$ cat src/rtl/det_count_display.sv
// Two-digit BCD event counter fed by a registered detect flag, driving one
// active-high 7-segment digit (units or tens) with a retriggerable dp pulse.
module det_count_display #(
   parameter int unsigned DP_HOLD = 4,
   parameter int unsigned TW      = 8
) (
   input  logic       clk,
   input  logic       rst_n,
   input  logic       ena,
   input  logic       det_in,
   input  logic       clr,
   input  logic       disp_sel,
   output logic [7:0] seg,
   output logic [7:0] bcd,
   output logic       ovf
);

   logic          det_q, det_d;
   logic [3:0]    units_q, units_d;
   logic [3:0]    tens_q, tens_d;
   logic [TW-1:0] timer_q, timer_d;
   logic          ovf_q, ovf_d;
   logic [7:0]    seg_q, seg_d;
   logic          rise;
   logic [3:0]    shown;

   function automatic logic [6:0] font(input logic [3:0] digit);
      logic [6:0] f;
      case (digit)
         4'd0:    f = 7'h3F;
         4'd1:    f = 7'h06;
         4'd2:    f = 7'h5B;
         4'd3:    f = 7'h4F;
         4'd4:    f = 7'h66;
         4'd5:    f = 7'h6D;
         4'd6:    f = 7'h7D;
         4'd7:    f = 7'h07;
         4'd8:    f = 7'h7F;
         4'd9:    f = 7'h6F;
         default: f = 7'h40;
      endcase
      return f;
   endfunction

   assign rise  = det_in & ~det_q;
   assign shown = disp_sel ? tens_q : units_q;

   always_comb begin
      det_d   = det_q;
      units_d = units_q;
      tens_d  = tens_q;
      timer_d = timer_q;
      ovf_d   = ovf_q;
      seg_d   = seg_q;
      if (ena) begin
         det_d = det_in;
         // Display reflects the state before this edge, hence one cycle behind bcd.
         seg_d = {timer_q != '0, font(shown)};
         if (clr) begin
            units_d = '0;
            tens_d  = '0;
            timer_d = '0;
            ovf_d   = 1'b0;
         end else if (rise) begin
            timer_d = TW'(DP_HOLD);
            if (units_q == 4'd9) begin
               units_d = '0;
               if (tens_q == 4'd9) begin
                  tens_d = '0;
                  ovf_d  = 1'b1;
               end else begin
                  tens_d = tens_q + 4'd1;
               end
            end else begin
               units_d = units_q + 4'd1;
            end
         end else if (timer_q != '0) begin
            timer_d = timer_q - TW'(1);
         end
      end
   end

   always_ff @(posedge clk or negedge rst_n) begin
      if (!rst_n) begin
         det_q   <= 1'b0;
         units_q <= '0;
         tens_q  <= '0;
         timer_q <= '0;
         ovf_q   <= 1'b0;
         seg_q   <= 8'h3F;
      end else begin
         det_q   <= det_d;
         units_q <= units_d;
         tens_q  <= tens_d;
         timer_q <= timer_d;
         ovf_q   <= ovf_d;
         seg_q   <= seg_d;
      end
   end

   assign seg = seg_q;
   assign bcd = {tens_q, units_q};
   assign ovf = ovf_q;

endmodule

$ cat config.mk
export PLATFORM = ihp-sg13g2
export DESIGN_NAME = det_count_display
export DESIGN_NICKNAME = d
export VERILOG_FILES = /design/src/rtl/det_count_display.sv
export SDC_FILE = /design/constraint.sdc
export NUM_CORES = 1
export LEC_CHECK = 0
export ABC_AREA = 1
export BUFFER_PORTS_ARGS = -buffer_cell sg13g2_buf_2
export CELL_PAD_IN_SITES_DETAIL_PLACEMENT = 1
export CELL_PAD_IN_SITES_GLOBAL_PLACEMENT = 2
export CORE_MARGIN = 22
export CORE_UTILIZATION = 36
export DETAILED_ROUTE_END_ITERATION = 12
export PLACE_DENSITY = 0.89
export RECOVER_POWER = 100
export SKIP_CTS_REPAIR_TIMING = 1
export SYNTH_ARGS = -nofsm -noshare
export SYNTH_HDL_FRONTEND = slang
export SYNTH_SLANG_ARGS = --single-unit
$ cat constraint.sdc
create_clock -name clk -period 1.4 [get_ports clk]
set_input_delay 0.28 -clock clk [delete_from_list [all_inputs] [get_ports clk]]
set_output_delay 0.28 -clock clk [all_outputs]
set_load 0.005 [all_outputs]
==> flow_summary.yaml, run 1 <==
power_and_ir_drop:
  p_clk_share_pct: 12.4
  leakage_nw: 227
  switching_share_pct: 29.0
  p_total_mw: 2.40
  ir_drop_v: 0.00811
  p_int_mw: 1.71
  p_switching_uw: 696
  comb_power_share_pct: 28.3
  powerDensity_nw_per_um2: 863
  seqPwrFrac_pct: 59.3
logic_synthesis:
  dominantRegCellSynth: "dfrbpq_1"
  netlist_top_cells_count: "28 x inv_1, 28 x nand2_1, 26 x dfrbpq_1"
  syn_inst: 171
  synth_cell_type_count: 24
  synthTopCellsByArea: "dfrbpq_1 51%, nand2_1 8.1%, o21ai_1 6.9%"
  synth-seq-cells: 26
  yosysWarnings: 1
  synth_fp_nets: 177
  avgSynthCellArea_um2: 14.6
  synth.cell_area_um2: 2500
  synth_top_area_cell: "dfrbpq_1"
  ys_seq_area_share_pct: 51.0
  yosys.area.top_type_share_pct: 51.0
floorplanning:
  dieArea_um2: 16200
  taps: 0
  coreArea_um2: 6590
  start_util_pct: 37.9
  io_pins: 23
  fp-row-count: 21
  die_w_um: 127
  die_y_um: 127
clock_tree:
  cts_tree: "done"
  worstSkewPairLatency_ns: 0.20
  cts.htree.levels: 2
  clockBufferDepth: 2
  clockRootBuffer: "buf_4"
  cts.sinks: 26
  cts.clk_slew.worst_paths_ns: 0.05
  cts_buffers: 5
setup_path:
  crit_path_max_fanout: 8
  worst_setup_path_start_kind: "flip-flop"
  r2r_cells: 8
  r2r_start: "det_q"
  rrSetupSlack_ns: 0.17
  crit_required_ns: 1.47
  critPathCapture: "units_q[1]"
  rr_endpoint: "units_q[1]"
  startpoint: "det_q"
  worstSetupEndpointType: "flip-flop"
  worstSetupPathType: "flip-flop to flip-flop"
  arrival_ns: 1.30
sta:
  slew_headroom_pct: 88.2
  drv_fanout: 0
  rsz0062_at_grt: "false"
  worstMarginPinSlew_ns: 0.296
  period_share_pct: 88.2
  layout_setup_ws_ns: 0.166
  finClkSkew_ns: 0.00403
  finalHoldViolCount: 0
  setup_viol: 0
  drv_slew: 0
  finalSetupTns_ns: 0
  fmax_mhz: 810
  period_needed_ns: 1.23
drt:
  dr_wl_metal3_um: 2110
  wl_per_cell_um: 24.8
  wl_metal4_um: 17
  routed_wl_um: 5160
  firstDrtPassIters: 4
  via_count: 1206
  ant_nets: 0
  first_iter_violations: 58
  viasPerCell: 5.80
  wl_metal2_um: 3040
  route.detailed.drc: 0
final_layout:
  synthToLayoutAreaGrowth_pct: 11.6
  final.fill_count: 493
  utilization_pct: 42.3
  fin_area_um2: 2790
  drive_above_1_share_pct: 6.25
  layout.nets: 214
  antenna_cells: 0
placement:
  placed_cell_area_um2: 2750
  io_buffer_count: 22
  gp_routability_congestion: 0.485
  dp_hpwl_um: 4100
  pre_cts_slack_ns: 0.150
grt:
  grt_pass1_wl_um: 8450
  overflow: 0
  grt_pass1_vias: 1344
  grt_usage_pct: 4.70
  antenna_found_initial: 0
  grt_max_degree: 9
run_status:
  outcome: "completed"
job:
  maxCapViolations: 0
min_path:
  hp-class: "input pin to flip-flop"
==> metrics by stage <==
| stage | hold slack, ns | cells |
|---|---|---|
| 3_3_place_gp | 0.277 | 201 |
| 2_1_floorplan | 0.259 | 171 |
| 4_1_cts | 0.262 | 208 |
| 3_5_place_dp | 0.289 | 201 |
| 5_1_grt | 0.258 | 208 |
| 6_report | 0.261 | 208 |
==> sequential cells by signal, summed over array words and instances (netlist names) <==
signal,flops
det_q,1
ovf,1
seg,8
tens_q,4
timer_q,8
units_q,4
==> power groups by stage <==
| stage | registers, mW | clock network (mW) | logic [mW] |
|---|---|---|---|
| 2_1_floorplan | 1.41 | 0 | 0.453 |
| 3_3_place_gp | 1.43 | 0 | 0.699 |
| 3_5_place_dp | 1.44 | 0 | 0.726 |
| 4_1_cts | 1.43 | 0.311 | 0.731 |
| 5_1_grt | 1.45 | 0.338 | 0.785 |
| 6_report | 1.42 | 0.299 | 0.681 |
==> final cells by class <==
type / count / area, µm² / area share, %
Sequential cell: 26 / 1270 / 45.7
Multi-Input combinational cell: 113 / 1020 / 36.7
Timing Repair Buffer: 33 / 245 / 8.79
Inverter: 29 / 160 / 5.73
Clock buffer: 5 / 72.6 / 2.61
Clock inverter: 2 / 10.9 / 0.391
==> worst max-delay path, stage by stage, from the launching register on <==
cell	delay (ns)
dfrbpq_1	0.18
inv_1	0.06
a21oi_1	0.19
nor2_1	0.14
inv_1	0.11
buf_1	0.17
nor2_1	0.12
nor2_1	0.06
nor3_1	0.08
==> cells by family after synthesis <==
kind of cell    Yosys count  synth area share [%]
xor+xnor                  6                  3.49
simple gates             75                  25.4
compound gates           32                  12.4
buf+inv                  32                  7.63
flops                    26                  51.0
==> how the worst min path moves through the flow <==
stage,depth (start not counted),start,slack [ns],to
finish,3,det_in,0.26,det_q
global route,3,det_in,0.26,det_q
CTS,3,det_in,0.26,det_q
detailed placement,2,seg[6],0.29,seg[6]
global placement,2,timer_q[7],0.28,timer_q[7]
floorplan,2,timer_q[7],0.26,timer_q[7]
==> layout by cell type (no fill, tap or decap), types with 2 or more instances in the layout <==
cell type / n
inv_1: 30
buf_4: 5
nor3_1: 6
nand2_2: 2
nand4_1: 7
a21oi_1: 8
a22oi_1: 3
o21ai_1: 19
dfrbpq_1: 26
nand2_1: 28
xnor2_1: 6
nor4_1: 2
nor2b_1: 2
buf_2: 3
buf_1: 30
nand3_1: 11
nor2_1: 14
==> per-layer routing <==
layer / vias up / track usage [%] / part of all wire [%]
Metal5: - / 0 / 0
Metal4: 0 / 0 / 0.33
Metal3: 2 / 6.77 / 41
Metal2: 548 / 12.8 / 59
Metal1: 656 / - / -
Note: power is estimated with default switching activity, not from simulation.
==> run 2, diff against run 1 <==
ABC_AREA = unset   (was 1)
CORE_UTILIZATION = 37   (was 36)
PLACE_DENSITY = 0.88   (was 0.89)
==> flow_summary.yaml, run 2 <==
run_status:
  outcome: "completed"
placement:
  dp_hpwl_um: 4580
  pre_cts_slack_ns: 0.217
  io_buffer_count: 22
  gp_routability_congestion: 0.476
setup_path:
  startpoint: "det_q"
  worstSetupPathType: "flip-flop to flip-flop"
  r2r_cells: 4
  worst_setup_path_start_kind: "flip-flop"
  crit_path_max_fanout: 8
  r2r_start: "det_q"
  crit_required_ns: 1.48
  arrival_ns: 1.22
  worstSetupEndpointType: "flip-flop"
final_layout:
  utilization_pct: 42.0
  synthToLayoutAreaGrowth_pct: 7.94
  layout_commonest_cell: "buf_1"
  antenna_cells: 0
  layout.nets: 222
  final_cell_mix: "32 x buf_1, 27 x o21ai_1, 26 x dfrbpq_1, 20 x inv_1, 16 x nand2_1"
  drive_above_1_share_pct: 3.70
clock_tree:
  cts.clk_slew.worst_paths_ns: 0.05
  cts_tree: "done"
  worstSkewPairLatency_ns: 0.20
  cts.htree.levels: 2
  clockRootBuffer: "buf_4"
  cts_buffers: 5
  cts.sinks: 26
  clockBufferDepth: 2
grt:
  use_metal2_pct: 13.1
  grt_pass1_wl_um: 9490
  grt_pass1_vias: 1504
  use_metal3_pct: 6.74
  grt_max_degree: 9
  overflow: 0
  grtUsagemetal4_pct: 0
  antenna_found_initial: 0
  busiest_layer: "Metal2"
  grt_usage_pct: 4.76
floorplanning:
  fp-row-count: 22
  taps: 0
  coreArea_um2: 7220
  start_util_pct: 38.9
  io_pins: 23
  die_w_um: 131
  dieArea_um2: 17200
  die_y_um: 131
logic_synthesis:
  dominantRegCellSynth: "dfrbpq_1"
  synth.cell_area_um2: 2810
  synthTopCellsByArea: "dfrbpq_1 45%, o21ai_1 8.7%, mux2_1 5.2%"
  syn_inst: 183
  synth_top_area_cell: "dfrbpq_1"
  synth-seq-cells: 26
  synth_cell_type_count: 29
  ys_seq_area_share_pct: 45.3
  synth_fp_nets: 189
  avgSynthCellArea_um2: 15.4
  netlist_top_cells_count: "27 x o21ai_1, 26 x dfrbpq_1, 17 x inv_1"
  yosys.area.top_type_share_pct: 45.3
  yosysWarnings: 1
  yosysMostFrequentCell: "o21ai_1"
sta:
  rsz0062_at_grt: "false"
  layout_setup_ws_ns: 0.264
  slew_headroom_pct: 86.5
  drv_fanout: 0
  drv_slew: 0
  worstMarginPinSlew_ns: 0.339
  finClkSkew_ns: 0.00863
  period_needed_ns: 1.14
  fmax_mhz: 880
  period_share_pct: 81.2
  finalSetupTns_ns: 0
  finalHoldViolCount: 0
  setup_viol: 0
power_and_ir_drop:
  p_switching_uw: 688
  comb_power_share_pct: 28.6
  leakage_nw: 250
  p_int_mw: 1.71
  p_clk_share_pct: 12.7
  switching_share_pct: 28.6
  ir_drop_v: 0.00511
  seqPwrFrac_pct: 58.7
  powerDensity_nw_per_um2: 792
min_path:
  min_from: "seg[1]"
  hp-class: "flip-flop to flip-flop"
  whs_path_depth: 2
drt:
  viasPerCell: 6.57
  via_count: 1419
  firstDrtPassIters: 4
  wl_per_cell_um: 26.8
  route.detailed.drc: 0
  routed_wl_um: 5800
  first_iter_violations: 45
  ant_nets: 0
job:
  maxCapViolations: 0
## run 2: cell count changes in the layout (fill, tap and decap cells not counted), sizes merged, moves of 3 or more
cell	delta
or3	+3
xnor2	-6
inv	-11
mux2	+8
a21o	+5
nand3	-7
a221oi	+5
and3	+5
o21ai	+8
nor2b	+3
nand4	-4
nand2	-14
a21oi	+3
## run 2: cell families (layout without fill, tap and decap cells)
logic type / Yosys count / in the layout / synth area share, %
muxes: 8 / 8 / 5.16
buffers and inverters: 27 / 60 / 7.36
DFF: 26 / 26 / 45.3
AOI/OAI and AO/OA: 53 / 53 / 19.4
xor gates and xnor gates: 1 / 1 / 0.516
and+or+nand+nor: 68 / 68 / 22.2
## run 2: metrics by stage
step	power (mW)	instance area [µm²]	hold WS [ns]	instances
floorplan	1.88	2810	0.262	183
global placement	2.12	3000	0.274	209
detailed placement	2.16	3000	0.279	209
CTS	2.46	3080	0.287	216
global route	2.55	3030	0.286	216
finish	2.40	3030	0.291	216
## run 2: layout make-up
class                           count  area, µm²
Multi-Input combinational cell    130       1320
Clock buffer                        5       72.6
Timing Repair Buffer               35        259
Inverter                           18       98.0
Sequential cell                    26       1270
Clock inverter                      2       10.9
Fill cell                         535       4190
## run 2: critical path, stage by stage, from the launching register on
cell and delay (ns):
dfrbpq_1 0.19, nand2b_1 0.15, a21oi_1 0.32, nand4_1 0.20, mux2_1 0.16
## run 2: worst paths after layout
check	to	slack, ns
setup reg to reg	tens_q[2]	0.26
min in group asynchronous	units_q[2]	0.41
setup / recovery	tens_q[2]	0.26
hold / removal	seg[1]	0.29
hold reg to reg	seg[1]	0.29
max in group asynchronous	ovf	0.65
## run 2: power groups by stage
stage	sequential, mW	clock (mW)	combinational [mW]
2_1_floorplan	1.39	0	0.486
3_5_place_dp	1.43	0	0.732
5_1_grt	1.43	0.338	0.777
3_3_place_gp	1.42	0	0.698
4_1_cts	1.41	0.314	0.735
6_report	1.41	0.305	0.687
## run 2: layer usage
metal | share of wire [%] | wire length (µm)
Metal2 | 61 | 3510
Metal3 | 39 | 2250
Metal4 | 0.62 | 36
Metal5 | 0 | 0
==> run 3, diff against run 2 <==
CORE_UTILIZATION = 34   (was 37)
PLACE_DENSITY = 0.85   (was 0.88)
clock period = 0.9 ns   (was 1.4 ns; I/O delays follow)
==> flow_summary.yaml, run 3 (synthesis gave the netlist of run 2 again) <==
floorplanning:
  start_util_pct: 35.6
  taps: 0
  dieArea_um2: 18200
  die_y_um: 135
  die_w_um: 135
  io_pins: 23
  coreArea_um2: 7890
  fp-row-count: 23
grt:
  grt_usage_pct: 4.96
  grt_pass1_vias: 1635
  overflow: 0
  grt_pass1_wl_um: 10100
  antenna_found_initial: 0
  grt_max_degree: 9
final_layout:
  drive_above_1_share_pct: 22.9
  layout.nets: 276
  layout.cells.non_filler: 271
  final.fill_count: 582
  antenna_cells: 0
  final_cell_mix: "57 x buf_1, 30 x buf_2, 27 x o21ai_1, 19 x inv_1, 18 x dfrbpq_1"
  synthToLayoutAreaGrowth_pct: 28.8
  layout_commonest_cell: "buf_1"
drt:
  wl_metal4_um: 76
  firstDrtPassIters: 4
  wl_per_cell_um: 23.5
  first_iter_violations: 96
  route.detailed.drc: 0
  ant_nets: 0
  via_count: 1554
  wl_metal2_um: 3650
  routed_wl_um: 6360
  highest_layer: "Metal4"
  viasPerCell: 5.73
  dr_wl_metal3_um: 2630
setup_path:
  rrSetupSlack_ns: -0.02
  worstSetupEndpointType: "flip-flop"
  r2r_start: "timer_q[3]"
  r2r_cells: 6
  worstSetupPathType: "flip-flop to flip-flop"
  startpoint: "timer_q[3]"
  critPathCapture: "timer_q[2]"
  arrival_ns: 1.00
  crit_path_max_fanout: 6
  rr_endpoint: "timer_q[2]"
  worst_setup_path_start_kind: "flip-flop"
  crit_required_ns: 0.99
run_status:
  outcome: "complete, but fails checks"
  violations: "setup timing"
sta:
  layout_setup_ws_ns: -0.0182
  finalHoldViolCount: 0
  finClkSkew_ns: 0.0111
  drv_fanout: 0
  fmax_mhz: 1090
  finalSetupTns_ns: -0.0361
  rsz0062_at_grt: "true"
  whs_ns: 0.251
  period_needed_ns: 0.918
  period_share_pct: 102
  drv_slew: 0
  slew_headroom_pct: 89.8
  worstMarginPinSlew_ns: 0.256
  setup_viol: 2
min_path:
  hp-class: "input pin to flip-flop"
clock_tree:
  clockBufferDepth: 2
  cts.sinks: 26
  worstSkewPairLatency_ns: 0.20
  cts.clk_slew.worst_paths_ns: 0.06
  cts_buffers: 5
  cts.htree.levels: 2
  cts_tree: "done"
  clockRootBuffer: "buf_4"
power_and_ir_drop:
  switching_share_pct: 28.5
  leakage_nw: 258
  p_clk_share_pct: 11.9
  seqPwrFrac_pct: 51.6
  powerDensity_nw_per_um2: 1150
  ir_drop_v: 0.00603
  p_int_mw: 2.99
  comb_power_share_pct: 36.5
  p_switching_mw: 1.19
job:
  maxCapViolations: 0
placement:
  gp_routability_congestion: 0.479
  pre_cts_slack_ns: -0.0744
  dp_cells: 255
  dp_hpwl_um: 5060
  io_buffer_count: 22
run 3: cell types whose count changed in the layout (fill, tap and decap cells not counted), moves of 4 or more:
cell      delta
nor2b_1      -4
a21oi_2      +4
nor2b_2      +4
buf_1       +25
a21oi_1      -4
buf_2       +27
dfrbpq_1     -8
dfrbpq_2     +8
run 3: layout make-up:
| type | instances | area [µm²] | share of cell area, % |
|---|---|---|---|
| clock buffers | 6 | 79.8 | 2.21 |
| flip-flops and latches | 26 | 1290 | 35.6 |
| clock inverters | 2 | 10.9 | 0.301 |
| repair buffers | 89 | 749 | 20.7 |
| inverters | 18 | 99.8 | 2.76 |
| multi-input cells | 130 | 1390 | 38.4 |
run 3: routing by layer:
layer	up-vias	GRT usage, %
Metal5	-	0
Metal4	0	0
Metal3	12	7.55
Metal2	701	13.0
Metal1	841	-
run 3: power groups by stage:
stage	registers [mW]	logic [mW]	clock network, mW
after floorplan	2.18	0.765	0
after detailed placement	2.18	1.39	0
after global routing	2.17	1.70	0.563
final	2.15	1.52	0.497
after CTS	2.15	1.40	0.520
after global placement	2.18	1.34	0
run 3: worst min path at each step:
stage	endpoint	from	slack, ns	cells after the start
2_1_floorplan	seg[1]	seg[1]	0.26	2
3_3_place_gp	seg[1]	seg[1]	0.27	2
3_5_place_dp	ovf	ovf	0.28	2
4_1_cts	tens_q[0]	rst_n	0.24	1
5_1_grt	det_q	det_in	0.24	3
6_report	det_q	det_in	0.25	3
run 3: worst max-delay path, stage by stage (launching register included):
cell	delay (ns)
dfrbpq_1	0.22
nor3_2	0.14
a21oi_2	0.14
buf_1	0.11
buf_1	0.07
o21ai_1	0.08
nand2_1	0.05
run 3: metrics by stage:
stage	instance area (µm²)	power, mW	utilization, %
3_3_place_gp	3390	3.52	42.9
6_report	3620	4.17	45.9
2_1_floorplan	2820	2.94	-
3_5_place_dp	3390	3.57	42.9
5_1_grt	3620	4.44	45.9
4_1_cts	3480	4.07	44.1
